**src/rtl/button_conditioner.sv**
```systemverilog
// Push-button front end: synchronise, debounce, flag presses and long presses,
// and turn a long press on one chosen button into a fixed-width reset request.
module button_conditioner #(
  parameter int N_BTN           = 2,
  parameter int ACTIVE_LOW      = 1,
  parameter int DEBOUNCE_CYCLES = 500000,
  parameter int LONG_CYCLES     = 100000000,
  parameter int RST_PULSE       = 16,
  parameter int RST_BTN         = 0
) (
  input  logic             clk,
  input  logic             rst_n,
  input  logic [N_BTN-1:0] btn_raw_i,
  output logic [N_BTN-1:0] btn_level_o,
  output logic [N_BTN-1:0] press_evt_o,
  output logic [N_BTN-1:0] long_evt_o,
  input  logic [N_BTN-1:0] evt_clr_i,
  output logic             rst_req_o
);

  localparam int DEB_W  = $clog2(DEBOUNCE_CYCLES) + 1;
  localparam int HOLD_W = $clog2(LONG_CYCLES) + 1;
  localparam int PLS_W  = $clog2(RST_PULSE) + 1;

  localparam logic [DEB_W-1:0]  DEB_LAST  = DEB_W'(DEBOUNCE_CYCLES - 1);
  localparam logic [HOLD_W-1:0] HOLD_MAX  = HOLD_W'(LONG_CYCLES);
  localparam logic [HOLD_W-1:0] HOLD_LAST = HOLD_W'(LONG_CYCLES - 1);
  localparam logic [PLS_W-1:0]  PLS_LAST  = PLS_W'(RST_PULSE - 1);
  // Pin level of an untouched button; also the XOR mask that normalises to 1 = pressed.
  localparam logic [N_BTN-1:0]  RELEASED  = (ACTIVE_LOW != 0) ? {N_BTN{1'b1}} : '0;

  if (DEBOUNCE_CYCLES < 2) begin : g_bad_deb
    $error("DEBOUNCE_CYCLES must be at least 2");
  end
  if (LONG_CYCLES <= DEBOUNCE_CYCLES) begin : g_bad_long
    $error("LONG_CYCLES must exceed DEBOUNCE_CYCLES");
  end
  if (RST_PULSE < 1) begin : g_bad_pls
    $error("RST_PULSE must be at least 1");
  end
  if (RST_BTN < 0 || RST_BTN >= N_BTN) begin : g_bad_rbtn
    $error("RST_BTN must index an existing button");
  end

  typedef enum logic [1:0] {IDLE, PULSE, WAIT_REL} state_t;

  logic [N_BTN-1:0]  sync1_q, sync2_q;
  logic [N_BTN-1:0]  pressed;
  logic [N_BTN-1:0]  level_q, level_d, level_dly_q;
  logic [N_BTN-1:0]  press_q, press_d;
  logic [N_BTN-1:0]  long_q, long_d;
  logic [N_BTN-1:0]  long_hit;
  logic [DEB_W-1:0]  deb_q  [N_BTN];
  logic [DEB_W-1:0]  deb_d  [N_BTN];
  logic [HOLD_W-1:0] hold_q [N_BTN];
  logic [HOLD_W-1:0] hold_d [N_BTN];

  state_t            state_q;
  logic [PLS_W-1:0]  pls_q;
  logic              rst_req_q;

  assign pressed = sync2_q ^ RELEASED;

  always_comb begin
    level_d  = level_q;
    long_hit = '0;
    for (int i = 0; i < N_BTN; i++) begin
      deb_d[i]  = '0;
      hold_d[i] = '0;
      if (pressed[i] != level_q[i]) begin
        if (deb_q[i] == DEB_LAST) begin
          level_d[i] = ~level_q[i];
        end else begin
          deb_d[i] = deb_q[i] + 1'b1;
        end
      end
      if (level_q[i]) begin
        hold_d[i]   = (hold_q[i] == HOLD_MAX) ? hold_q[i] : hold_q[i] + 1'b1;
        long_hit[i] = (hold_q[i] == HOLD_LAST);
      end
    end
    // A new event in the same cycle as a clear must survive.
    press_d = (level_q & ~level_dly_q) | (press_q & ~evt_clr_i);
    long_d  = long_hit | (long_q & ~evt_clr_i);
  end

  always_ff @(posedge clk or negedge rst_n) begin
    if (!rst_n) begin
      sync1_q     <= RELEASED;
      sync2_q     <= RELEASED;
      level_q     <= '0;
      level_dly_q <= '0;
      press_q     <= '0;
      long_q      <= '0;
      for (int i = 0; i < N_BTN; i++) begin
        deb_q[i]  <= '0;
        hold_q[i] <= '0;
      end
    end else begin
      sync1_q     <= btn_raw_i;
      sync2_q     <= sync1_q;
      level_q     <= level_d;
      level_dly_q <= level_q;
      press_q     <= press_d;
      long_q      <= long_d;
      for (int i = 0; i < N_BTN; i++) begin
        deb_q[i]  <= deb_d[i];
        hold_q[i] <= hold_d[i];
      end
    end
  end

  // WAIT_REL holds off re-triggering until the reset button has been let go.
  always_ff @(posedge clk or negedge rst_n) begin
    if (!rst_n) begin
      state_q   <= IDLE;
      pls_q     <= '0;
      rst_req_q <= 1'b0;
    end else begin
      case (state_q)
        IDLE: begin
          if (long_hit[RST_BTN]) begin
            state_q   <= PULSE;
            pls_q     <= '0;
            rst_req_q <= 1'b1;
          end
        end
        PULSE: begin
          if (pls_q == PLS_LAST) begin
            state_q   <= WAIT_REL;
            rst_req_q <= 1'b0;
          end else begin
            pls_q <= pls_q + 1'b1;
          end
        end
        WAIT_REL: begin
          if (!level_q[RST_BTN]) state_q <= IDLE;
        end
        default: begin
          state_q   <= IDLE;
          rst_req_q <= 1'b0;
        end
      endcase
    end
  end

  assign btn_level_o = level_q;
  assign press_evt_o = press_q;
  assign long_evt_o  = long_q;
  assign rst_req_o   = rst_req_q;

endmodule

```
**config.mk**
```make
export PLATFORM = asap7
export DESIGN_NAME = button_conditioner
export DESIGN_NICKNAME = d
export VERILOG_FILES = /design/src/rtl/button_conditioner.sv
export SDC_FILE = /design/constraint.sdc
export NUM_CORES = 1
export LEC_CHECK = 0
export BUFFER_PORTS_ARGS = -buffer_cell BUFx4_ASAP7_75t_R
export CAP_MARGIN = 20
export CORE_ASPECT_RATIO = 0.5
export CORE_MARGIN = 1.5
export CORE_UTILIZATION = 45
export CORNER = WC
export CTS_CLUSTER_SIZE = 14
export DETAILED_ROUTE_END_ITERATION = 8
export GPL_TIMING_DRIVEN = 0
export HOLD_SLACK_MARGIN = 2.0
export PLACE_DENSITY_LB_ADDON = 0.08
export SETUP_SLACK_MARGIN = 10.0
export SLEW_MARGIN = 0
export SYNTH_ARGS = -nofsm -noshare
export SYNTH_HDL_FRONTEND = slang
export SYNTH_SLANG_ARGS = --single-unit
```
**constraint.sdc**
```tcl
# times in ps, capacitances in fF
create_clock -name clk -period 480 [get_ports clk]
set_input_delay 96 -clock clk [delete_from_list [all_inputs] [get_ports clk]]
set_output_delay 96 -clock clk [all_outputs]
set_load 0.5 [all_outputs]
```
**asap7_excerpts/config.mk**
```make
# From asap7/config.mk (excerpt)
# The design's config.mk overrides what is set with ?=.
export DONT_USE_CELLS          = *x1p*_ASAP7* *xp*_ASAP7*
export DONT_USE_CELLS          += SDF* ICG*
export IO_PLACER_H             ?= M4
export IO_PLACER_V             ?= M5
export MIN_ROUTING_LAYER       ?= M2
export MIN_CLK_ROUTING_LAYER   ?= M4
export MAX_ROUTING_LAYER       ?= M7
```
**asap7_excerpts/tech.lef**
```lef
# From asap7/lef/asap7_tech_1x_201209.lef (excerpt)
LAYER M1
  TYPE ROUTING ;
  DIRECTION VERTICAL ;
  PITCH 0.036 ;
  WIDTH 0.018 ;
END M1
LAYER M2
  TYPE ROUTING ;
  DIRECTION HORIZONTAL ;
  WIDTH 0.018 ;
  PITCH 0.045 0.036 ;
END M2
LAYER M3
  TYPE ROUTING ;
  DIRECTION VERTICAL ;
  PITCH 0.036 ;
  WIDTH 0.018 ;
END M3
LAYER M4
  TYPE ROUTING ;
  DIRECTION HORIZONTAL ;
  PITCH 0.048 ;
  WIDTH 0.024 ;
END M4
LAYER M5
  TYPE ROUTING ;
  DIRECTION VERTICAL ;
  PITCH 0.048 ;
  WIDTH 0.024 ;
END M5
LAYER M6
  TYPE ROUTING ;
  DIRECTION HORIZONTAL ;
  PITCH 0.064 ;
  WIDTH 0.032 ;
END M6
LAYER M7
  TYPE ROUTING ;
  DIRECTION VERTICAL ;
  PITCH 0.064 ;
  WIDTH 0.032 ;
  TYPE ROUTING ;
  DIRECTION VERTICAL ;
END M7
# From asap7/lef/asap7sc7p5t_28_R_1x_220121a.lef (excerpt)
SITE asap7sc7p5t
  CLASS CORE ;
  SIZE 0.054 BY 0.270 ;
END asap7sc7p5t
```
**asap7_excerpts/setRC.tcl**
```tcl
# From asap7/setRC.tcl (excerpt)
# kohm/um and fF/um, for estimates until the routed wires are extracted.
set_layer_rc -layer M2 -resistance 4.62311E-02 -capacitance 1.84542E-01
set_layer_rc -layer M3 -resistance 3.63251E-02 -capacitance 1.53955E-01
set_layer_rc -layer M4 -resistance 2.03083E-02 -capacitance 1.89434E-01
set_layer_rc -layer M5 -resistance 1.93005E-02 -capacitance 1.71593E-01
set_layer_rc -layer M6 -resistance 1.18619E-02 -capacitance 1.76146E-01
set_layer_rc -layer M7 -resistance 1.25311E-02 -capacitance 1.47030E-01
set_wire_rc -signal -resistance 3.23151E-02 -capacitance 1.73323E-01
set_wire_rc -clock -resistance 5.13971E-02 -capacitance 1.44549E-01
```
**asap7_excerpts/cells.lib**
```liberty
/* An excerpt, not the whole library; the values are those that the flow read. It holds, for a
   selection of cell families, the type with the most total area after synthesis of run 1. Some
   cells of the worst setup path after layout of run 1 are included. Some of that path's arcs have
   their delay table, with only the index points near the path's slews and loads. Units and nominal
   conditions, the same in each file, are given once. Other cells, attributes and tables are
   omitted. */
/* asap7/lib/NLDM/asap7sc7p5t_OA_RVT_SS_nldm_211120.lib.gz */
library (asap7sc7p5t_OA_RVT_SS_nldm_211120) {
  delay_model : table_lookup;
  capacitive_load_unit (1,ff);
  leakage_power_unit : "1pW";
  time_unit : "1ps";
  voltage_unit : "1V";
  nom_temperature : 100;
  nom_voltage : 0.63;
  operating_conditions (PVT_0P63V_100C) {
    process : 1;
    temperature : 100;
    voltage : 0.63;
  }
  lu_table_template (delay_template_7x7_x1) {
    variable_1 : input_net_transition;
    variable_2 : total_output_net_capacitance;
  }
  cell (OAI21x1_ASAP7_75t_R) {
    area : 0.11664;
    pin (Y) {
      direction : output;
      function : "(!A1 * !A2) + (!B)";
      timing () {
        related_pin : "A2";
        timing_sense : negative_unate;
        timing_type : combinational;
        cell_rise (delay_template_7x7_x1) {
          index_1 ("10, 20, 40");
          index_2 ("0.72, 1.44");
          values ( \
            "16.3733, 20.9956", \
            "18.913, 23.5581", \
            "23.016, 28.2691" \
          );
        }
      }
    }
    pin (A1) {
      direction : input;
      capacitance : 1.02824;
    }
    pin (A2) {
      direction : input;
      capacitance : 0.874367;
    }
    pin (B) {
      direction : input;
      capacitance : 1.16756;
    }
  }
}
/* asap7/lib/NLDM/asap7sc7p5t_SEQ_RVT_SS_nldm_220123.lib */
library (asap7sc7p5t_SEQ_RVT_SS_nldm_220123) {
  lu_table_template (delay_template_7x7) {
    variable_1 : input_net_transition;
    variable_2 : total_output_net_capacitance;
  }
  cell (DFFASRHQNx1_ASAP7_75t_R) {
    area : 0.37908;
    leakage_power () {
      value : 4004.39;
    }
    pin (QN) {
      direction : output;
      function : "IQN";
      timing () {
        related_pin : "CLK";
        timing_sense : non_unate;
        timing_type : rising_edge;
        cell_fall (delay_template_7x7) {
          index_1 ("20, 40, 80");
          index_2 ("0.72, 1.44");
          values ( \
            "85.879, 95.2297", \
            "92.7843, 102.134", \
            "103.8, 113.186" \
          );
        }
      }
    }
    pin (CLK) {
      direction : input;
      capacitance : 0.433982;
    }
    pin (D) {
      direction : input;
      capacitance : 0.527811;
    }
    pin (RESETN) {
      direction : input;
      capacitance : 0.704025;
    }
    pin (SETN) {
      direction : input;
      capacitance : 1.02641;
    }
    ff (IQN,IQNN) {
      clear : "!SETN";
      clocked_on : "CLK";
      next_state : "!D";
      preset : "!RESETN";
    }
  }
}
/* asap7/lib/NLDM/asap7sc7p5t_SIMPLE_RVT_SS_nldm_211120.lib.gz */
library (asap7sc7p5t_SIMPLE_RVT_SS_nldm_211120) {
  lu_table_template (delay_template_7x7_x1) {
    variable_1 : input_net_transition;
    variable_2 : total_output_net_capacitance;
  }
  cell (AND3x1_ASAP7_75t_R) {
    area : 0.08748;
    leakage_power () {
      value : 1507.8;
    }
    pin (Y) {
      direction : output;
      function : "(A * B * C)";
    }
    pin (A) {
      direction : input;
      capacitance : 0.548668;
    }
    pin (B) {
      direction : input;
      capacitance : 0.511133;
    }
    pin (C) {
      direction : input;
      capacitance : 0.510343;
    }
  }
  cell (AND3x2_ASAP7_75t_R) {
    area : 0.10206;
    pin (Y) {
      direction : output;
      function : "(A * B * C)";
      timing () {
        related_pin : "C";
        timing_sense : positive_unate;
        timing_type : combinational;
        cell_rise (delay_template_7x7_x1) {
          index_1 ("20, 40");
          index_2 ("1.44, 2.88");
          values ( \
            "44.7684, 51.4141", \
            "48.6515, 55.1477" \
          );
        }
      }
    }
    pin (A) {
      direction : input;
      capacitance : 0.548068;
    }
    pin (B) {
      direction : input;
      capacitance : 0.509482;
    }
    pin (C) {
      direction : input;
      capacitance : 0.542222;
    }
  }
  cell (NAND2x1_ASAP7_75t_R) {
    area : 0.08748;
    leakage_power () {
      value : 1019.9;
    }
    pin (Y) {
      direction : output;
      function : "(!A) + (!B)";
    }
    pin (A) {
      direction : input;
      capacitance : 0.924899;
    }
    pin (B) {
      direction : input;
      capacitance : 0.924444;
    }
  }
  cell (OR5x2_ASAP7_75t_R) {
    area : 0.13122;
    pin (Y) {
      direction : output;
      function : "(A) + (B) + (C) + (D) + (E)";
      timing () {
        related_pin : "D";
        timing_sense : positive_unate;
        timing_type : combinational;
        cell_fall (delay_template_7x7_x1) {
          index_1 ("20, 40");
          index_2 ("1.44, 2.88");
          values ( \
            "88.6876, 96.8144", \
            "91.9698, 100.117" \
          );
        }
      }
    }
    pin (A) {
      direction : input;
      capacitance : 0.482378;
    }
    pin (B) {
      direction : input;
      capacitance : 0.432073;
    }
    pin (C) {
      direction : input;
      capacitance : 0.430421;
    }
    pin (D) {
      direction : input;
      capacitance : 0.432765;
    }
    pin (E) {
      direction : input;
      capacitance : 0.470521;
    }
  }
}
```
Use of the excerpt's cells after synthesis of run 1:

Instances and area
* DFFASRHQNx1: number 116, total area 43.973 µm²
* AND3x1: number 65, total area 5.686 µm²
* NAND2x1: number 52, total area 4.549 µm²
* OAI21x1: number 29, total area 3.383 µm²
* OR5x2: number 3, total area 0.394 µm²
* AND3x2: number 1, total area 0.102 µm²
* types not in the excerpt (25): number 246, total area 23.503 µm²
* total: number 512, total area 81.590 µm²

Worst setup path after layout of run 1, arc by arc:

Extracted parasitics: loads include the wires, and delays are computed at the effective capacitance, not at the whole load.

* path type: reg-to-reg
* clock arrival at the launching flip-flop: 120.9 ps

Arcs
* DFFASRHQNx1: arc CLK->QN, transitions rise->fall, input wire delay 0.0 ps, input slew 21.4 ps, output load 1.29 fF, cell delay 93.7 ps
* OR5x2: arc E->Y, transitions fall->fall, input wire delay 0.1 ps, input slew 42.2 ps, output load 1.77 fF, cell delay 95.0 ps
* OR5x2: arc D->Y, transitions fall->fall, input wire delay 0.1 ps, input slew 34.0 ps, output load 2.59 fF, cell delay 97.4 ps
* BUFx6f: arc A->Y, transitions fall->fall, input wire delay 0.3 ps, input slew 39.4 ps, output load 6.11 fF, cell delay 39.0 ps
* OR4x1: arc C->Y, transitions fall->fall, input wire delay 0.2 ps, input slew 18.5 ps, output load 1.65 fF, cell delay 66.2 ps
* OAI21x1: arc A2->Y, transitions fall->rise, input wire delay 0.1 ps, input slew 32.4 ps, output load 0.63 fF, cell delay 20.8 ps
* AND3x2: arc C->Y, transitions rise->rise, input wire delay 0.0 ps, input slew 38.0 ps, output load 0.62 fF, cell delay 44.6 ps

* arrival: 578.5 ps
* required time: 567.6 ps
* setup slack: -10.9 ps

==> report_table.html, run 1 <==
<table>
<tr><th>Metric</th><th>Value</th></tr>
<tr><th colspan="2">Critical path</th></tr>
<tr><td>Kind of cell adding the most delay to the critical path</td><td>simple AND/OR/NAND/NOR gates</td></tr>
<tr><td>WS Path Type</td><td>reg2reg</td></tr>
<tr><td>Critical-path cell list</td><td>OR5x2 -&gt; OR5x2 -&gt; BUFx6f -&gt; OR4x1 -&gt; OAI21x1 -&gt; AND3x2</td></tr>
<tr><td>Crit path max fanout</td><td>8</td></tr>
<tr><td>CP arrival</td><td>slightly below 600 ps</td></tr>
<tr><td>Buffering stage count on the worst path with inverters included</td><td>1</td></tr>
<tr><td>Sort of element at the end of the critical path</td><td>register</td></tr>
<tr><td>Critical path data required time</td><td>about 570 ps</td></tr>
<tr><td>Library cell contributing the largest single delay on the critical path</td><td>OR5x2_ASAP7_75t_R</td></tr>
<tr><td>Highest cell delay on the worst timing path</td><td>slightly below 100 ps</td></tr>
<tr><td>Startpoint type of the worst setup path</td><td>register</td></tr>
<tr><td>Critical path's most frequent cell</td><td>OR5x2_ASAP7_75t_R</td></tr>
<tr><th colspan="2">Floorplan</th></tr>
<tr><td>Die ar.</td><td>276 um2</td></tr>
<tr><td>Boundary pin count</td><td>13</td></tr>
<tr><td>Horizontal die dimension</td><td>between 20 and 25 um</td></tr>
<tr><td>Chip height</td><td>around 13 um</td></tr>
<tr><td>Number of rows created at floorplan</td><td>34</td></tr>
<tr><td>Area inside the core boundary</td><td>174 um2</td></tr>
<tr><td>Effective utilization at floorplan</td><td>between 40 and 50%</td></tr>
<tr><th colspan="2">Timing</th></tr>
<tr><td>Transition time of the tightest slew-check pin</td><td>~140 ps</td></tr>
<tr><td>Highest Clock Rate</td><td>between 2000 and 2500 MHz</td></tr>
<tr><td>Post-route fraction of the period consumed by the critical path</td><td>102%</td></tr>
<tr><td>Relative slew margins</td><td>between 50% and 60%</td></tr>
<tr><td>Final setup viols</td><td>6</td></tr>
<tr><td>Worst path setup slack after routing</td><td>-10.9 ps</td></tr>
<tr><td>Max-slew violation count</td><td>0</td></tr>
<tr><td>Skew final</td><td>a little over 8 ps</td></tr>
<tr><td>Final number of hold-violating endpoints</td><td>0</td></tr>
<tr><td>Fin crit period</td><td>~490 ps</td></tr>
<tr><td>Setup total negative slack</td><td>-36.9 ps</td></tr>
<tr><td>Unrepaired setup endpoints after global routing</td><td>true</td></tr>
<tr><th colspan="2">Detailed routing</th></tr>
<tr><td>Residual antenna-violating net count after detailed routing</td><td>0</td></tr>
<tr><td>Drt drc</td><td>0</td></tr>
<tr><td>Via-per-instance ratio</td><td>~6.8</td></tr>
<tr><td>Average routed wire per standard cell</td><td>1.70 um</td></tr>
<tr><td>Number of detailed-route iterations in the first pass</td><td>4</td></tr>
<tr><td>Detailed router's first-iteration violation count</td><td>130</td></tr>
<tr><td>Routed via count</td><td>5525</td></tr>
<tr><td>Routed WL</td><td>1.37 mm</td></tr>
<tr><th colspan="2">Run status</th></tr>
<tr><td>Failing checks</td><td>negative setup slack</td></tr>
<tr><td>Run status</td><td>finished, violations left</td></tr>
<tr><th colspan="2">Placement</th></tr>
<tr><td>Final Wtd Congestion</td><td>approximately 0.55</td></tr>
<tr><td>Post-detail-place hpwl</td><td>871 um</td></tr>
<tr><td>Number of port buffers</td><td>12</td></tr>
<tr><th colspan="2">Global route</th></tr>
<tr><td>Global-route wire length before repair</td><td>around 2.3 mm</td></tr>
<tr><td>Number of global-route vias before repair</td><td>4940</td></tr>
<tr><td>Final global-route overflow total</td><td>0</td></tr>
<tr><td>Overall routing resource usage</td><td>6.27%</td></tr>
<tr><td>Largest net degree at the start of global routing</td><td>47</td></tr>
<tr><th colspan="2">Job</th></tr>
<tr><td>Count of maximum capacitance violations</td><td>0</td></tr>
<tr><th colspan="2">Synth</th></tr>
<tr><td>Post-Syn Area per Cell</td><td>between 0.15 and 0.2 um2</td></tr>
<tr><td>Yosys Warn Count</td><td>1</td></tr>
<tr><td>Share of synthesized cell area in and, or, nand and nor gates</td><td>29.4%</td></tr>
<tr><td>Instance count of the mapped netlist</td><td>512</td></tr>
<tr><td>Count of different cell masters after synthesis</td><td>31</td></tr>
<tr><td>Compound-cell area share of the yosys netlist</td><td>7.40%</td></tr>
<tr><td>Post-Synthesis Cell Area</td><td>around 82 um2</td></tr>
<tr><td>Main combinational cell family by area after synthesis</td><td>simple AND/OR/NAND/NOR gates</td></tr>
<tr><td>Adder-Cell Fraction of Synth Area</td><td>0%</td></tr>
<tr><td>Post-synthesis xor/xnor area fraction</td><td>under 10%</td></tr>
<tr><td>Share of the synthesized area in the top cell type</td><td>roughly 54%</td></tr>
<tr><td>Sequential fraction of the synthesis area</td><td>a little over half</td></tr>
<tr><td>Cell types occupying the most area after synthesis</td><td>DFFASRHQNx1_ASAP7_75t_R (54%), AND3x1_ASAP7_75t_R (7.0%), NAND2x1_ASAP7_75t_R (5.6%)</td></tr>
<tr><td>Number of synthesized register bits</td><td>about 120</td></tr>
<tr><td>Biggest area consumer among synthesized cells</td><td>DFFASRHQNx1_ASAP7_75t_R</td></tr>
<tr><th colspan="2">Final layout</th></tr>
<tr><td>Number of antenna diodes</td><td>0</td></tr>
<tr><td>Number of nets in the layout</td><td>736</td></tr>
<tr><td>Core utilization of the finished layout</td><td>around three fifths</td></tr>
<tr><td>Footprint of the multi-input gates</td><td>34.2 um2</td></tr>
<tr><td>Most used cells in the layout excluding fill and tap cells</td><td>DFFASRHQNx1_ASAP7_75t_R (116), TIEHIx1_ASAP7_75t_R (116), BUFx2_ASAP7_75t_R (78)</td></tr>
<tr><td>Synth-to-layout area growth</td><td>24.7%</td></tr>
<tr><td>Total area of sequential cells</td><td>around 44 um2</td></tr>
<tr><td>Fillcell total</td><td>approximately 940</td></tr>
<tr><td>Fraction of layout instances using a drive strength above 1</td><td>30.9%</td></tr>
<tr><th colspan="2">CTS</th></tr>
<tr><td>Num CTS Buffers</td><td>17</td></tr>
<tr><td>CTS max path bufs</td><td>2</td></tr>
<tr><td>Clk pin slew, worst setup/hold paths</td><td>between 20 and 25 ps</td></tr>
<tr><td>TritonCTS sink count</td><td>~120</td></tr>
<tr><td>Number of H-tree branching levels</td><td>4</td></tr>
<tr><td>Clock tree from TritonCTS</td><td>done</td></tr>
<tr><td>Insertion delay to the later sink of the worst-skew pair</td><td>~120 ps</td></tr>
<tr><td>Root buf cell</td><td>BUFx4_ASAP7_75t_R</td></tr>
<tr><th colspan="2">Pwr</th></tr>
<tr><td>P per Cell Area</td><td>3930 mW/mm2</td></tr>
<tr><td>Reported net switching power</td><td>0.106 mW</td></tr>
<tr><td>Peak supply drop</td><td>between 0.002 and 0.0025 V</td></tr>
<tr><td>Total internal power</td><td>0.293 mW</td></tr>
<tr><td>Switching Share</td><td>a little over a quarter</td></tr>
<tr><td>Static leakage</td><td>between 1000 and 1500 nW</td></tr>
<tr><td>Portion of total power attributed to sequential cells</td><td>a little under a third</td></tr>
<tr><td>Combinational share of power</td><td>4.8%</td></tr>
<tr><td>Part of the total power dissipated in the clock network</td><td>63.5%</td></tr>
<tr><th colspan="2">Worst hold path</th></tr>
<tr><td>Worst hold path type</td><td>in2async</td></tr>
</table>
==> cell usage after synthesis, drive strengths merged <==
library cell,count
NAND2,52
NOR2,3
AND2,26
OA21,2
OR2,22
AO22,2
AO21,3
XNOR2,9
AND3,66
OAI21,29
OR3,35
AOI211,1
TIEHI,1
DFFASRHQN,116
OR5,14
AOI21,6
OA211,6
BUF,22
OR4,31
NAND3,2
INV,36
AND4,7
AO32,3
AND5,2
XOR2,16
==> power groups by stage <==
stage	combinational [mW]	sequential, mW	clock [mW]
global placement	0.0151	0.130	0
detailed placement	0.0168	0.130	0
floorplan	0.00936	0.130	0
finish	0.0192	0.127	0.254
CTS	0.0184	0.127	0.258
global route	0.0206	0.127	0.266
==> metal layers <==
metal,up-vias,GRT usage (%),routed length [um]
M3,221,11.8,660
M5,0,1.25,15
M1,2101,-,-
M7,-,0,0
M4,19,2.26,96
M6,0,0,0
M2,3184,15.4,602
==> layout make-up <==
cell class                 instances  share of cell area (%)
timing repair buffer              90                    7.99
clock buffer                      25                    4.64
clock inverter                     6                   0.473
sequential                       116                    43.2
tie                              116                    4.98
inverter                          36                    1.56
tap                               68                    1.95
multi-input combinational        337                    33.6
buffer                            16                    1.58
==> repair_timing <==
action / 4_1_cts / 5_1_grt
resized for setup: 10 / 16
pin swaps: 20 / 17
setup buffers: 53 / 18
hold buffers: 5 / 0
endpoints found under the setup margin: 50 / 30
hold endpoints to repair: 40 / 0
cloned: 0 / 0
==> sequential cells by signal, indices dropped and copies added (netlist names) <==
signal       cells
pls_q            5
level_dly_q      2
hold_q          56
state_q          2
press_evt_o      2
sync2_q          2
rst_req_o        1
long_evt_o       2
deb_q           40
sync1_q          2
btn_level_o      2
==> metrics by stage <==
stage               area (um2)  worst slack (ps)  total power [mW]  hold slack (ps)  std cells
detailed placement        90.6             -62.6             0.147             67.6        709
finish                     102             -10.9             0.400             9.29        810
CTS                        100             -8.19             0.403             9.14        796
global placement          89.8             -60.4             0.145             68.0        707
global route               102             -17.2             0.414             4.78        810
floorplan                 86.6             -42.2             0.139             53.2        627
==> logic make-up (layout without fill, tap and decap cells) <==
family | Yosys count | after routing
and+or+nand+nor | 260 | 260
DFF | 116 | 116
buffers and inverters | 58 | 173
AOI/OAI and AO/OA | 52 | 52
xor gates and xnor gates | 25 | 25
other | 1 | 116
==> path summary, 6_finish.rpt <==
| kind | start | slack (ps) | cells past startpoint | end |
|---|---|---|---|---|
| min reg2reg | sync1_q[1] | 61 | 1 | sync2_q[1] |
| min | rst_n | 9 | 2 | deb_q[2] |
| min in group clk | btn_raw_i[1] | 13 | 2 | sync1_q[1] |
| max reg2reg | hold_q[32] | -11 | 6 | hold_q[54] |
| max | hold_q[32] | -11 | 6 | hold_q[54] |
| max in group asynchronous | rst_n | 288 | 4 | hold_q[42] |
No activity file was read; power rests on OpenSTA's default activity.
==> inputs of run 2 (changes only) <==
Settings changed: REMOVE_ABC_BUFFERS from default to 1.
==> run 2 against run 1 <==
Compared with the run above: critical path type unchanged; power up 1.8%; die area unchanged; sequential power about the same; via count down 0.85%; combinational power down 4%; global-route usage up 0.079 points; the flow still finishes with violations (negative setup slack); count of clock-buffer cells in the layout up 1.
==> report_table.html, run 2 (synthesized netlist as in run 1, its figures left out) <==
<table>
<tr><th>Metric</th><th>Value</th></tr>
<tr><th colspan="2">Run status</th></tr>
<tr><td>Run status</td><td>finished, violations left (unchanged)</td></tr>
<tr><td>Failing checks</td><td>negative setup slack (unchanged)</td></tr>
<tr><th colspan="2">Timing</th></tr>
<tr><td>Unrepaired setup endpoints after global routing</td><td>true (unchanged)</td></tr>
<tr><td>Max-slew violation count</td><td>0 (unchanged)</td></tr>
<tr><td>Final number of hold-violating endpoints</td><td>0 (unchanged)</td></tr>
<tr><td>Final setup viols</td><td>4 (was 6)</td></tr>
<tr><td>Transition time of the tightest slew-check pin</td><td>121 ps (was 136 ps)</td></tr>
<tr><td>Post-route fraction of the period consumed by the critical path</td><td>102% (about the same)</td></tr>
<tr><td>Highest Clock Rate</td><td>2050 MHz (was 2040 MHz)</td></tr>
<tr><td>Skew final</td><td>7.93 ps (was 8.17 ps)</td></tr>
<tr><td>Worst path setup slack after routing</td><td>-8.12 ps (was -10.9 ps)</td></tr>
<tr><td>Setup total negative slack</td><td>-16.6 ps (was -36.9 ps)</td></tr>
<tr><td>Relative slew margins</td><td>62.3% (was 57.4%)</td></tr>
<tr><td>Fin crit period</td><td>488 ps (was 491 ps)</td></tr>
<tr><td>Worst hold slack after final layout</td><td>8.78 ps (was 9.29 ps)</td></tr>
<tr><th colspan="2">Final layout</th></tr>
<tr><td>Biggest registers after layout</td><td>hold_q x56, deb_q x40, pls_q x5 (unchanged)</td></tr>
<tr><td>Footprint of the multi-input gates</td><td>34.3 um2 (was 34.2 um2)</td></tr>
<tr><td>Number of nets in the layout</td><td>712 (was 736)</td></tr>
<tr><td>Number of antenna diodes</td><td>0 (unchanged)</td></tr>
<tr><td>Fillcell total</td><td>944 (was 937)</td></tr>
<tr><td>Most used cells in the layout excluding fill and tap cells</td><td>DFFASRHQNx1_ASAP7_75t_R (116), TIEHIx1_ASAP7_75t_R (116), AND3x1_ASAP7_75t_R (65) (was DFFASRHQNx1_ASAP7_75t_R (116), TIEHIx1_ASAP7_75t_R (116), BUFx2_ASAP7_75t_R (78))</td></tr>
<tr><td>Number of flip-flops under the largest register name</td><td>56 (unchanged)</td></tr>
<tr><td>Total area of sequential cells</td><td>44.0 um2 (unchanged)</td></tr>
<tr><td>Fraction of layout instances using a drive strength above 1</td><td>28.6% (was 30.9%)</td></tr>
<tr><td>Largest register by flop count</td><td>hold_q (unchanged)</td></tr>
<tr><td>Synth-to-layout area growth</td><td>22.3% (was 24.7%)</td></tr>
<tr><td>Final std cells w/o fill</td><td>786 (was 810)</td></tr>
<tr><th colspan="2">Detailed routing</th></tr>
<tr><td>Detailed router's first-iteration violation count</td><td>134 (was 130)</td></tr>
<tr><td>Routed via count</td><td>5478 (was 5525)</td></tr>
<tr><td>Routed WL</td><td>1.37 mm (about the same)</td></tr>
<tr><td>Average routed wire per standard cell</td><td>1.74 um (was 1.70 um)</td></tr>
<tr><td>Residual antenna-violating net count after detailed routing</td><td>0 (unchanged)</td></tr>
<tr><td>Drt drc</td><td>0 (unchanged)</td></tr>
<tr><td>Number of detailed-route iterations in the first pass</td><td>3 (was 4)</td></tr>
<tr><td>Via-per-instance ratio</td><td>6.97 (was 6.82)</td></tr>
<tr><th colspan="2">Critical path</th></tr>
<tr><td>Crit path max fanout</td><td>5 (was 8)</td></tr>
<tr><td>Buffering stage count on the worst path with inverters included</td><td>0 (was 1)</td></tr>
<tr><td>Library cell contributing the largest single delay on the critical path</td><td>OR5x2_ASAP7_75t_R (unchanged)</td></tr>
<tr><td>WS Path Type</td><td>reg2reg (unchanged)</td></tr>
<tr><td>Startpoint type of the worst setup path</td><td>register (unchanged)</td></tr>
<tr><td>Critical path data required time</td><td>569 ps (was 568 ps)</td></tr>
<tr><td>Sort of element at the end of the critical path</td><td>register (unchanged)</td></tr>
<tr><td>Critical path's most frequent cell</td><td>OR5x2_ASAP7_75t_R (unchanged)</td></tr>
<tr><td>Critical-path cell list</td><td>OR5x2 -&gt; OR5x2 -&gt; OR3x1 -&gt; XOR2x2 -&gt; AND2x2 (was OR5x2 -&gt; OR5x2 -&gt; BUFx6f -&gt; OR4x1 -&gt; OAI21x1 -&gt; AND3x2)</td></tr>
<tr><td>CP arrival</td><td>577 ps (was 579 ps)</td></tr>
<tr><td>Highest cell delay on the worst timing path</td><td>108 ps (was 97 ps)</td></tr>
<tr><td>Kind of cell adding the most delay to the critical path</td><td>simple AND/OR/NAND/NOR gates (unchanged)</td></tr>
<tr><th colspan="2">Global route</th></tr>
<tr><td>Overall routing resource usage</td><td>6.35% (was 6.27%)</td></tr>
<tr><td>Final global-route overflow total</td><td>0 (unchanged)</td></tr>
<tr><td>Global-route wire length before repair</td><td>2.29 mm (was 2.28 mm)</td></tr>
<tr><td>Largest net degree at the start of global routing</td><td>46 (was 47)</td></tr>
<tr><td>Number of global-route vias before repair</td><td>4988 (was 4940)</td></tr>
<tr><th colspan="2">CTS</th></tr>
<tr><td>Insertion delay to the later sink of the worst-skew pair</td><td>122 ps (was 123 ps)</td></tr>
<tr><td>TritonCTS sink count</td><td>116 (unchanged)</td></tr>
<tr><td>Clk pin slew, worst setup/hold paths</td><td>21 ps (about the same)</td></tr>
<tr><td>CTS max path bufs</td><td>2 (unchanged)</td></tr>
<tr><td>Clock tree from TritonCTS</td><td>done (unchanged)</td></tr>
<tr><td>Number of H-tree branching levels</td><td>4 (unchanged)</td></tr>
<tr><td>Root buf cell</td><td>BUFx4_ASAP7_75t_R (unchanged)</td></tr>
<tr><td>Num CTS Buffers</td><td>17 (unchanged)</td></tr>
<tr><th colspan="2">Placement</th></tr>
<tr><td>Number of port buffers</td><td>12 (unchanged)</td></tr>
<tr><td>Number of placed cells counting well taps</td><td>689 (was 709)</td></tr>
<tr><td>Final Wtd Congestion</td><td>0.547 (was 0.552)</td></tr>
<tr><td>Post-detail-place hpwl</td><td>844 um (was 871 um)</td></tr>
<tr><th colspan="2">Pwr</th></tr>
<tr><td>Peak supply drop</td><td>0.00174 V (was 0.00206 V)</td></tr>
<tr><td>Final Power</td><td>0.408 mW (was 0.400 mW)</td></tr>
<tr><td>P per Cell Area</td><td>4090 mW/mm2 (was 3930 mW/mm2)</td></tr>
<tr><td>Static leakage</td><td>1080 nW (was 1130 nW)</td></tr>
<tr><th colspan="2">Floorplan</th></tr>
<tr><td>Die ar.</td><td>276 um2 (unchanged)</td></tr>
<tr><td>Area inside the core boundary</td><td>174 um2 (unchanged)</td></tr>
<tr><td>Number of rows created at floorplan</td><td>34 (unchanged)</td></tr>
<tr><td>Chip height</td><td>12.5 um (unchanged)</td></tr>
<tr><td>Horizontal die dimension</td><td>22.0 um (unchanged)</td></tr>
<tr><td>Boundary pin count</td><td>13 (unchanged)</td></tr>
<tr><td>Effective utilization at floorplan</td><td>46.8% (unchanged)</td></tr>
<tr><th colspan="2">Job</th></tr>
<tr><td>Count of maximum capacitance violations</td><td>0 (unchanged)</td></tr>
<tr><th colspan="2">Worst hold path</th></tr>
<tr><td>Worst hold path type</td><td>in2async (unchanged)</td></tr>
</table>
run 2: per-layer routing:
| layer | track usage [%] | wire, um | vias up | part of all wire, % |
|---|---|---|---|---|
| M7 | 0 | 0 | - | 0 |
| M6 | 0 | 0 | 0 | 0 |
| M5 | 1.49 | 19 | 0 | 1.4 |
| M4 | 2.10 | 80 | 18 | 5.8 |
| M3 | 12.7 | 690 | 195 | 50 |
| M2 | 14.7 | 578 | 3208 | 42 |
| M1 | - | - | 2057 | - |
run 2: per-stage QoR:
step                      instance area (um2)  setup slack (ps)  util [%]
after global placement                   87.9             -64.2      50.4
final                                    99.8             -8.12      57.2
after detailed placement                 89.0             -61.6      51.0
after floorplan                          84.7             -38.5         -
after global routing                     99.8             -12.7      57.2
after CTS                                98.6             -2.52      56.5
run 2: area by class of cell:
type / count / share of cell area [%]
sequential: 116 / 44.1
multi-input combinational: 338 / 34.4
timing repair buffer: 81 / 7.41
tie: 116 / 5.09
clock buffer: 26 / 4.97
tap: 68 / 1.99
inverter: 36 / 1.64
clock inverter: 5 / 0.409
run 2: timing repair:
action,4_1_cts,5_1_grt
cloned,1,0
hold endpoints to repair,34,0
resized for setup,11,4
endpoints found under the setup margin,54,29
pin swaps,23,14
hold buffers,5,0
setup buffers,46,14
run 2: worst register-to-register path: cells and delay by family (launching register included):
family,cells,stage delay [ps]
DFF,1,92
and+or+nand+nor,4,306
xor gates and xnor gates,1,57
run 2: final timing paths:
check / slack, ps / to / startpoint / cells past startpoint
min reg2reg: 65 / sync2_q[1] / sync1_q[1] / 1
max reg2reg: -8 / hold_q[50] / hold_q[28] / 5
min: 9 / deb_q[1] / rst_n / 2
min in group clk: 14 / sync1_q[0] / btn_raw_i[0] / 2
max: -8 / hold_q[50] / hold_q[28] / 5
max in group asynchronous: 333 / hold_q[40] / rst_n / 3
run 2: where the power goes:
part | switching (mW) | internal [mW]
clock | 0.0936 | 0.169
sequential | 0.000934 | 0.126
combinational | 0.0124 | 0.00529
total | 0.107 | 0.300
==> inputs of run 3 (changes only) <==
Settings changed: BUFFER_PORTS_ARGS -buffer_cell BUFx4_ASAP7_75t_R to -buffer_cell BUFx2_ASAP7_75t_R, CORE_ASPECT_RATIO 0.5 to 0.7.
==> run 3 against run 2 <==
Compared with the run above: the flow still finishes with violations (negative setup slack); cell area down 0.47%; non-clock buffer count shrank 4; critical path depth is the same; utilization fell by 1.2 points; largest power group unchanged.
==> report_table.html, run 3 (synthesized netlist as in run 1, its figures left out) <==
<table>
<tr><th>Metric</th><th>Value</th></tr>
<tr><th colspan="2">Global route</th></tr>
<tr><td>Largest net degree at the start of global routing</td><td>44 (was 46)</td></tr>
<tr><td>Overall routing resource usage</td><td>6.05% (was 6.35%)</td></tr>
<tr><td>Final global-route overflow total</td><td>0 (unchanged)</td></tr>
<tr><td>M2 usage</td><td>15.6% (was 14.7%)</td></tr>
<tr><td>Number of global-route vias before repair</td><td>4759 (was 4988)</td></tr>
<tr><td>Global-route wire length before repair</td><td>2.24 mm (was 2.29 mm)</td></tr>
<tr><td>Most Used Layer, Global Route</td><td>M2 (unchanged)</td></tr>
<tr><td>GR Util M4</td><td>2.03% (was 2.10%)</td></tr>
<tr><td>GR Layer Usage M3</td><td>10.7% (was 12.7%)</td></tr>
<tr><th colspan="2">Final layout</th></tr>
<tr><td>Most used cells in the layout excluding fill and tap cells</td><td>DFFASRHQNx1_ASAP7_75t_R (116), TIEHIx1_ASAP7_75t_R (116), BUFx2_ASAP7_75t_R (71) (was DFFASRHQNx1_ASAP7_75t_R (116), TIEHIx1_ASAP7_75t_R (116), AND3x1_ASAP7_75t_R (65))</td></tr>
<tr><td>Number of nets in the layout</td><td>709 (was 712)</td></tr>
<tr><td>Fillcell total</td><td>877 (was 944)</td></tr>
<tr><td>Synth-to-layout area growth</td><td>21.7% (was 22.3%)</td></tr>
<tr><td>Fraction of layout instances using a drive strength above 1</td><td>27.9% (was 28.6%)</td></tr>
<tr><td>Biggest registers after layout</td><td>hold_q x56, deb_q x40, pls_q x5 (unchanged)</td></tr>
<tr><td>Number of flip-flops under the largest register name</td><td>56 (unchanged)</td></tr>
<tr><td>Number of antenna diodes</td><td>0 (unchanged)</td></tr>
<tr><td>Largest register by flop count</td><td>hold_q (unchanged)</td></tr>
<tr><th colspan="2">Pwr</th></tr>
<tr><td>P per Cell Area</td><td>4040 mW/mm2 (was 4090 mW/mm2)</td></tr>
<tr><td>Peak supply drop</td><td>0.00293 V (was 0.00174 V)</td></tr>
<tr><td>Final Power</td><td>0.401 mW (was 0.408 mW)</td></tr>
<tr><td>Static leakage</td><td>1050 nW (was 1080 nW)</td></tr>
<tr><th colspan="2">Floorplan</th></tr>
<tr><td>Effective utilization at floorplan</td><td>46.0% (was 46.8%)</td></tr>
<tr><td>Chip height</td><td>14.3 um (was 12.5 um)</td></tr>
<tr><td>Horizontal die dimension</td><td>19.1 um (was 22.0 um)</td></tr>
<tr><td>Number of rows created at floorplan</td><td>41 (was 34)</td></tr>
<tr><td>Area inside the core boundary</td><td>178 um2 (was 174 um2)</td></tr>
<tr><td>Die ar.</td><td>272 um2 (was 276 um2)</td></tr>
<tr><td>Boundary pin count</td><td>13 (unchanged)</td></tr>
<tr><th colspan="2">Run status</th></tr>
<tr><td>Run status</td><td>finished, violations left (unchanged)</td></tr>
<tr><td>Failing checks</td><td>negative setup slack (unchanged)</td></tr>
<tr><th colspan="2">CTS</th></tr>
<tr><td>TritonCTS sink count</td><td>116 (unchanged)</td></tr>
<tr><td>Clock tree from TritonCTS</td><td>done (unchanged)</td></tr>
<tr><td>Root buf cell</td><td>BUFx4_ASAP7_75t_R (unchanged)</td></tr>
<tr><td>Number of H-tree branching levels</td><td>4 (unchanged)</td></tr>
<tr><td>Clk pin slew, worst setup/hold paths</td><td>20 ps (was 21 ps)</td></tr>
<tr><td>CTS max path bufs</td><td>2 (unchanged)</td></tr>
<tr><td>Num CTS Buffers</td><td>17 (unchanged)</td></tr>
<tr><td>Insertion delay to the later sink of the worst-skew pair</td><td>123 ps (was 122 ps)</td></tr>
<tr><th colspan="2">Critical path</th></tr>
<tr><td>Worst reg2reg path depth</td><td>5 (unchanged)</td></tr>
<tr><td>Buffering stage count on the worst path with inverters included</td><td>0 (unchanged)</td></tr>
<tr><td>Critical path's most frequent cell</td><td>OR5x2_ASAP7_75t_R (unchanged)</td></tr>
<tr><td>CP arrival</td><td>576 ps (was 577 ps)</td></tr>
<tr><td>Worst R2R Start</td><td>hold_q[30] (was hold_q[28])</td></tr>
<tr><td>Sort of element at the end of the critical path</td><td>register (unchanged)</td></tr>
<tr><td>Critical path data required time</td><td>568 ps (was 569 ps)</td></tr>
<tr><td>Register-to-register path setup slack</td><td>-8 ps (about the same)</td></tr>
<tr><td>Critical-path cell list</td><td>OR5x2 -&gt; OR5x2 -&gt; OR3x1 -&gt; XOR2x2 -&gt; AND2x2 (unchanged)</td></tr>
<tr><td>WS Path Type</td><td>reg2reg (unchanged)</td></tr>
<tr><td>Startpoint type of the worst setup path</td><td>register (unchanged)</td></tr>
<tr><td>Kind of cell adding the most delay to the critical path</td><td>simple AND/OR/NAND/NOR gates (unchanged)</td></tr>
<tr><td>Highest cell delay on the worst timing path</td><td>105 ps (was 108 ps)</td></tr>
<tr><td>Library cell contributing the largest single delay on the critical path</td><td>OR5x2_ASAP7_75t_R (unchanged)</td></tr>
<tr><td>Crit path max fanout</td><td>5 (unchanged)</td></tr>
<tr><td>Endpoint of the lowest-slack register-to-register path</td><td>hold_q[50] (unchanged)</td></tr>
<tr><th colspan="2">Timing</th></tr>
<tr><td>Unrepaired setup endpoints after global routing</td><td>true (unchanged)</td></tr>
<tr><td>Relative slew margins</td><td>59.2% (was 62.3%)</td></tr>
<tr><td>Fin crit period</td><td>488 ps (about the same)</td></tr>
<tr><td>Final setup viols</td><td>4 (unchanged)</td></tr>
<tr><td>Highest Clock Rate</td><td>2050 MHz (about the same)</td></tr>
<tr><td>Transition time of the tightest slew-check pin</td><td>131 ps (was 121 ps)</td></tr>
<tr><td>Worst hold slack after final layout</td><td>6.11 ps (was 8.78 ps)</td></tr>
<tr><td>Skew final</td><td>8.40 ps (was 7.93 ps)</td></tr>
<tr><td>Post-route fraction of the period consumed by the critical path</td><td>102% (about the same)</td></tr>
<tr><td>Worst path setup slack after routing</td><td>-7.90 ps (was -8.12 ps)</td></tr>
<tr><td>Final number of hold-violating endpoints</td><td>0 (unchanged)</td></tr>
<tr><td>Max-slew violation count</td><td>0 (unchanged)</td></tr>
<tr><th colspan="2">Placement</th></tr>
<tr><td>Post-detail-place hpwl</td><td>838 um (was 844 um)</td></tr>
<tr><td>Final Wtd Congestion</td><td>0.514 (was 0.547)</td></tr>
<tr><td>Number of port buffers</td><td>12 (unchanged)</td></tr>
<tr><th colspan="2">Detailed routing</th></tr>
<tr><td>Via-per-instance ratio</td><td>6.69 (was 6.97)</td></tr>
<tr><td>Detailed router's first-iteration violation count</td><td>159 (was 134)</td></tr>
<tr><td>Routed WL</td><td>1.34 mm (was 1.37 mm)</td></tr>
<tr><td>Number of detailed-route iterations in the first pass</td><td>4 (was 3)</td></tr>
<tr><td>Drt drc</td><td>0 (unchanged)</td></tr>
<tr><td>Residual antenna-violating net count after detailed routing</td><td>0 (unchanged)</td></tr>
<tr><td>Average routed wire per standard cell</td><td>1.68 um (was 1.74 um)</td></tr>
<tr><td>Routed via count</td><td>5326 (was 5478)</td></tr>
<tr><th colspan="2">Job</th></tr>
<tr><td>Count of maximum capacitance violations</td><td>0 (unchanged)</td></tr>
<tr><th colspan="2">Worst hold path</th></tr>
<tr><td>Worst hold path type</td><td>in2async (unchanged)</td></tr>
</table>
-- run 3: changes by cell type in the layout (fill, tap and decap cells not counted), moves of 2 or more --
cell / delta
BUFx2_ASAP7_75t_R: +14
BUFx4_ASAP7_75t_R: -11
BUFx6f_ASAP7_75t_R: -6
INVx3_ASAP7_75t_R: -3
INVx4_ASAP7_75t_R: -3
BUFx12_ASAP7_75t_R: +2
INVx2_ASAP7_75t_R: +2
OR4x1_ASAP7_75t_R: +2
-- run 3: layer usage --
metal | part of all wire (%) | vias to the layer above | routed length [um]
M1 | - | 2053 | -
M6 | 0 | 0 | 0
M7 | 0 | - | 0
M2 | 45 | 3027 | 607
M3 | 45 | 219 | 605
M4 | 7.4 | 27 | 99
M5 | 1.7 | 0 | 23
-- run 3: worst register-to-register path: cells and delay by family (launching register included) --
| kind | cells | stage delay (ps) |
|---|---|---|
| simple gates | 4 | 304 |
| flops | 1 | 93 |
| xor+xnor | 1 | 57 |
-- run 3: repair_timing --
item	CTS	global route
hold endpoints to repair	38	0
pin swaps	22	15
setup buffers	37	17
resized for setup	4	2
hold buffers	7	0
setup endpoints to repair	55	30
gates cloned	1	1
-- run 3: final cells by class --
class	instances	area (um2)	share of cell area, %
Sequential cell	116	44.0	44.3
Multi-Input combinational cell	339	34.3	34.6
Timing Repair Buffer	77	6.66	6.71
Clock buffer	29	5.18	5.21
Tie cell	116	5.07	5.11
Tap cell	82	2.39	2.41
Inverter	36	1.60	1.62
Clock inverter	1	0.0729	0.0734
-- run 3: worst max-delay path by stage --
stage	from	endpoint	slack, ps	depth (start not counted)
3_3_place_gp	rst_n	sync1_q[1]	-107	1
5_1_grt	hold_q[30]	hold_q[50]	-15	5
2_1_floorplan	deb_q[20]	deb_q[36]	-38	5
4_1_cts	hold_q[28]	hold_q[50]	-11	5
6_report	hold_q[30]	hold_q[50]	-8	5
3_5_place_dp	deb_q[20]	deb_q[36]	-66	5
-- run 3: power by group --
part	leakage, nW	internal (mW)	total (mW)	switching [mW]
combinational	729	0.00554	0.0190	0.0127
clock	105	0.171	0.255	0.0848
sequential	212	0.126	0.127	0.000814
total	1050	0.302	0.401	0.0983
-- run 3: stage by stage --
stage / cells / setup WS, ps / util (%) / cell area (um2) / TNS [ps]
finish: 796 / -7.90 / 55.9 / 99.3 / -16.6
global route: 796 / -14.8 / 55.9 / 99.3 / -60.3
CTS: 778 / -11.0 / 55.2 / 97.9 / -35.9
detailed placement: 703 / -65.7 / 50.3 / 89.2 / -1215
global placement: 699 / -107 / 49.5 / 87.9 / -1667
floorplan: 605 / -38.5 / - / 84.7 / -332
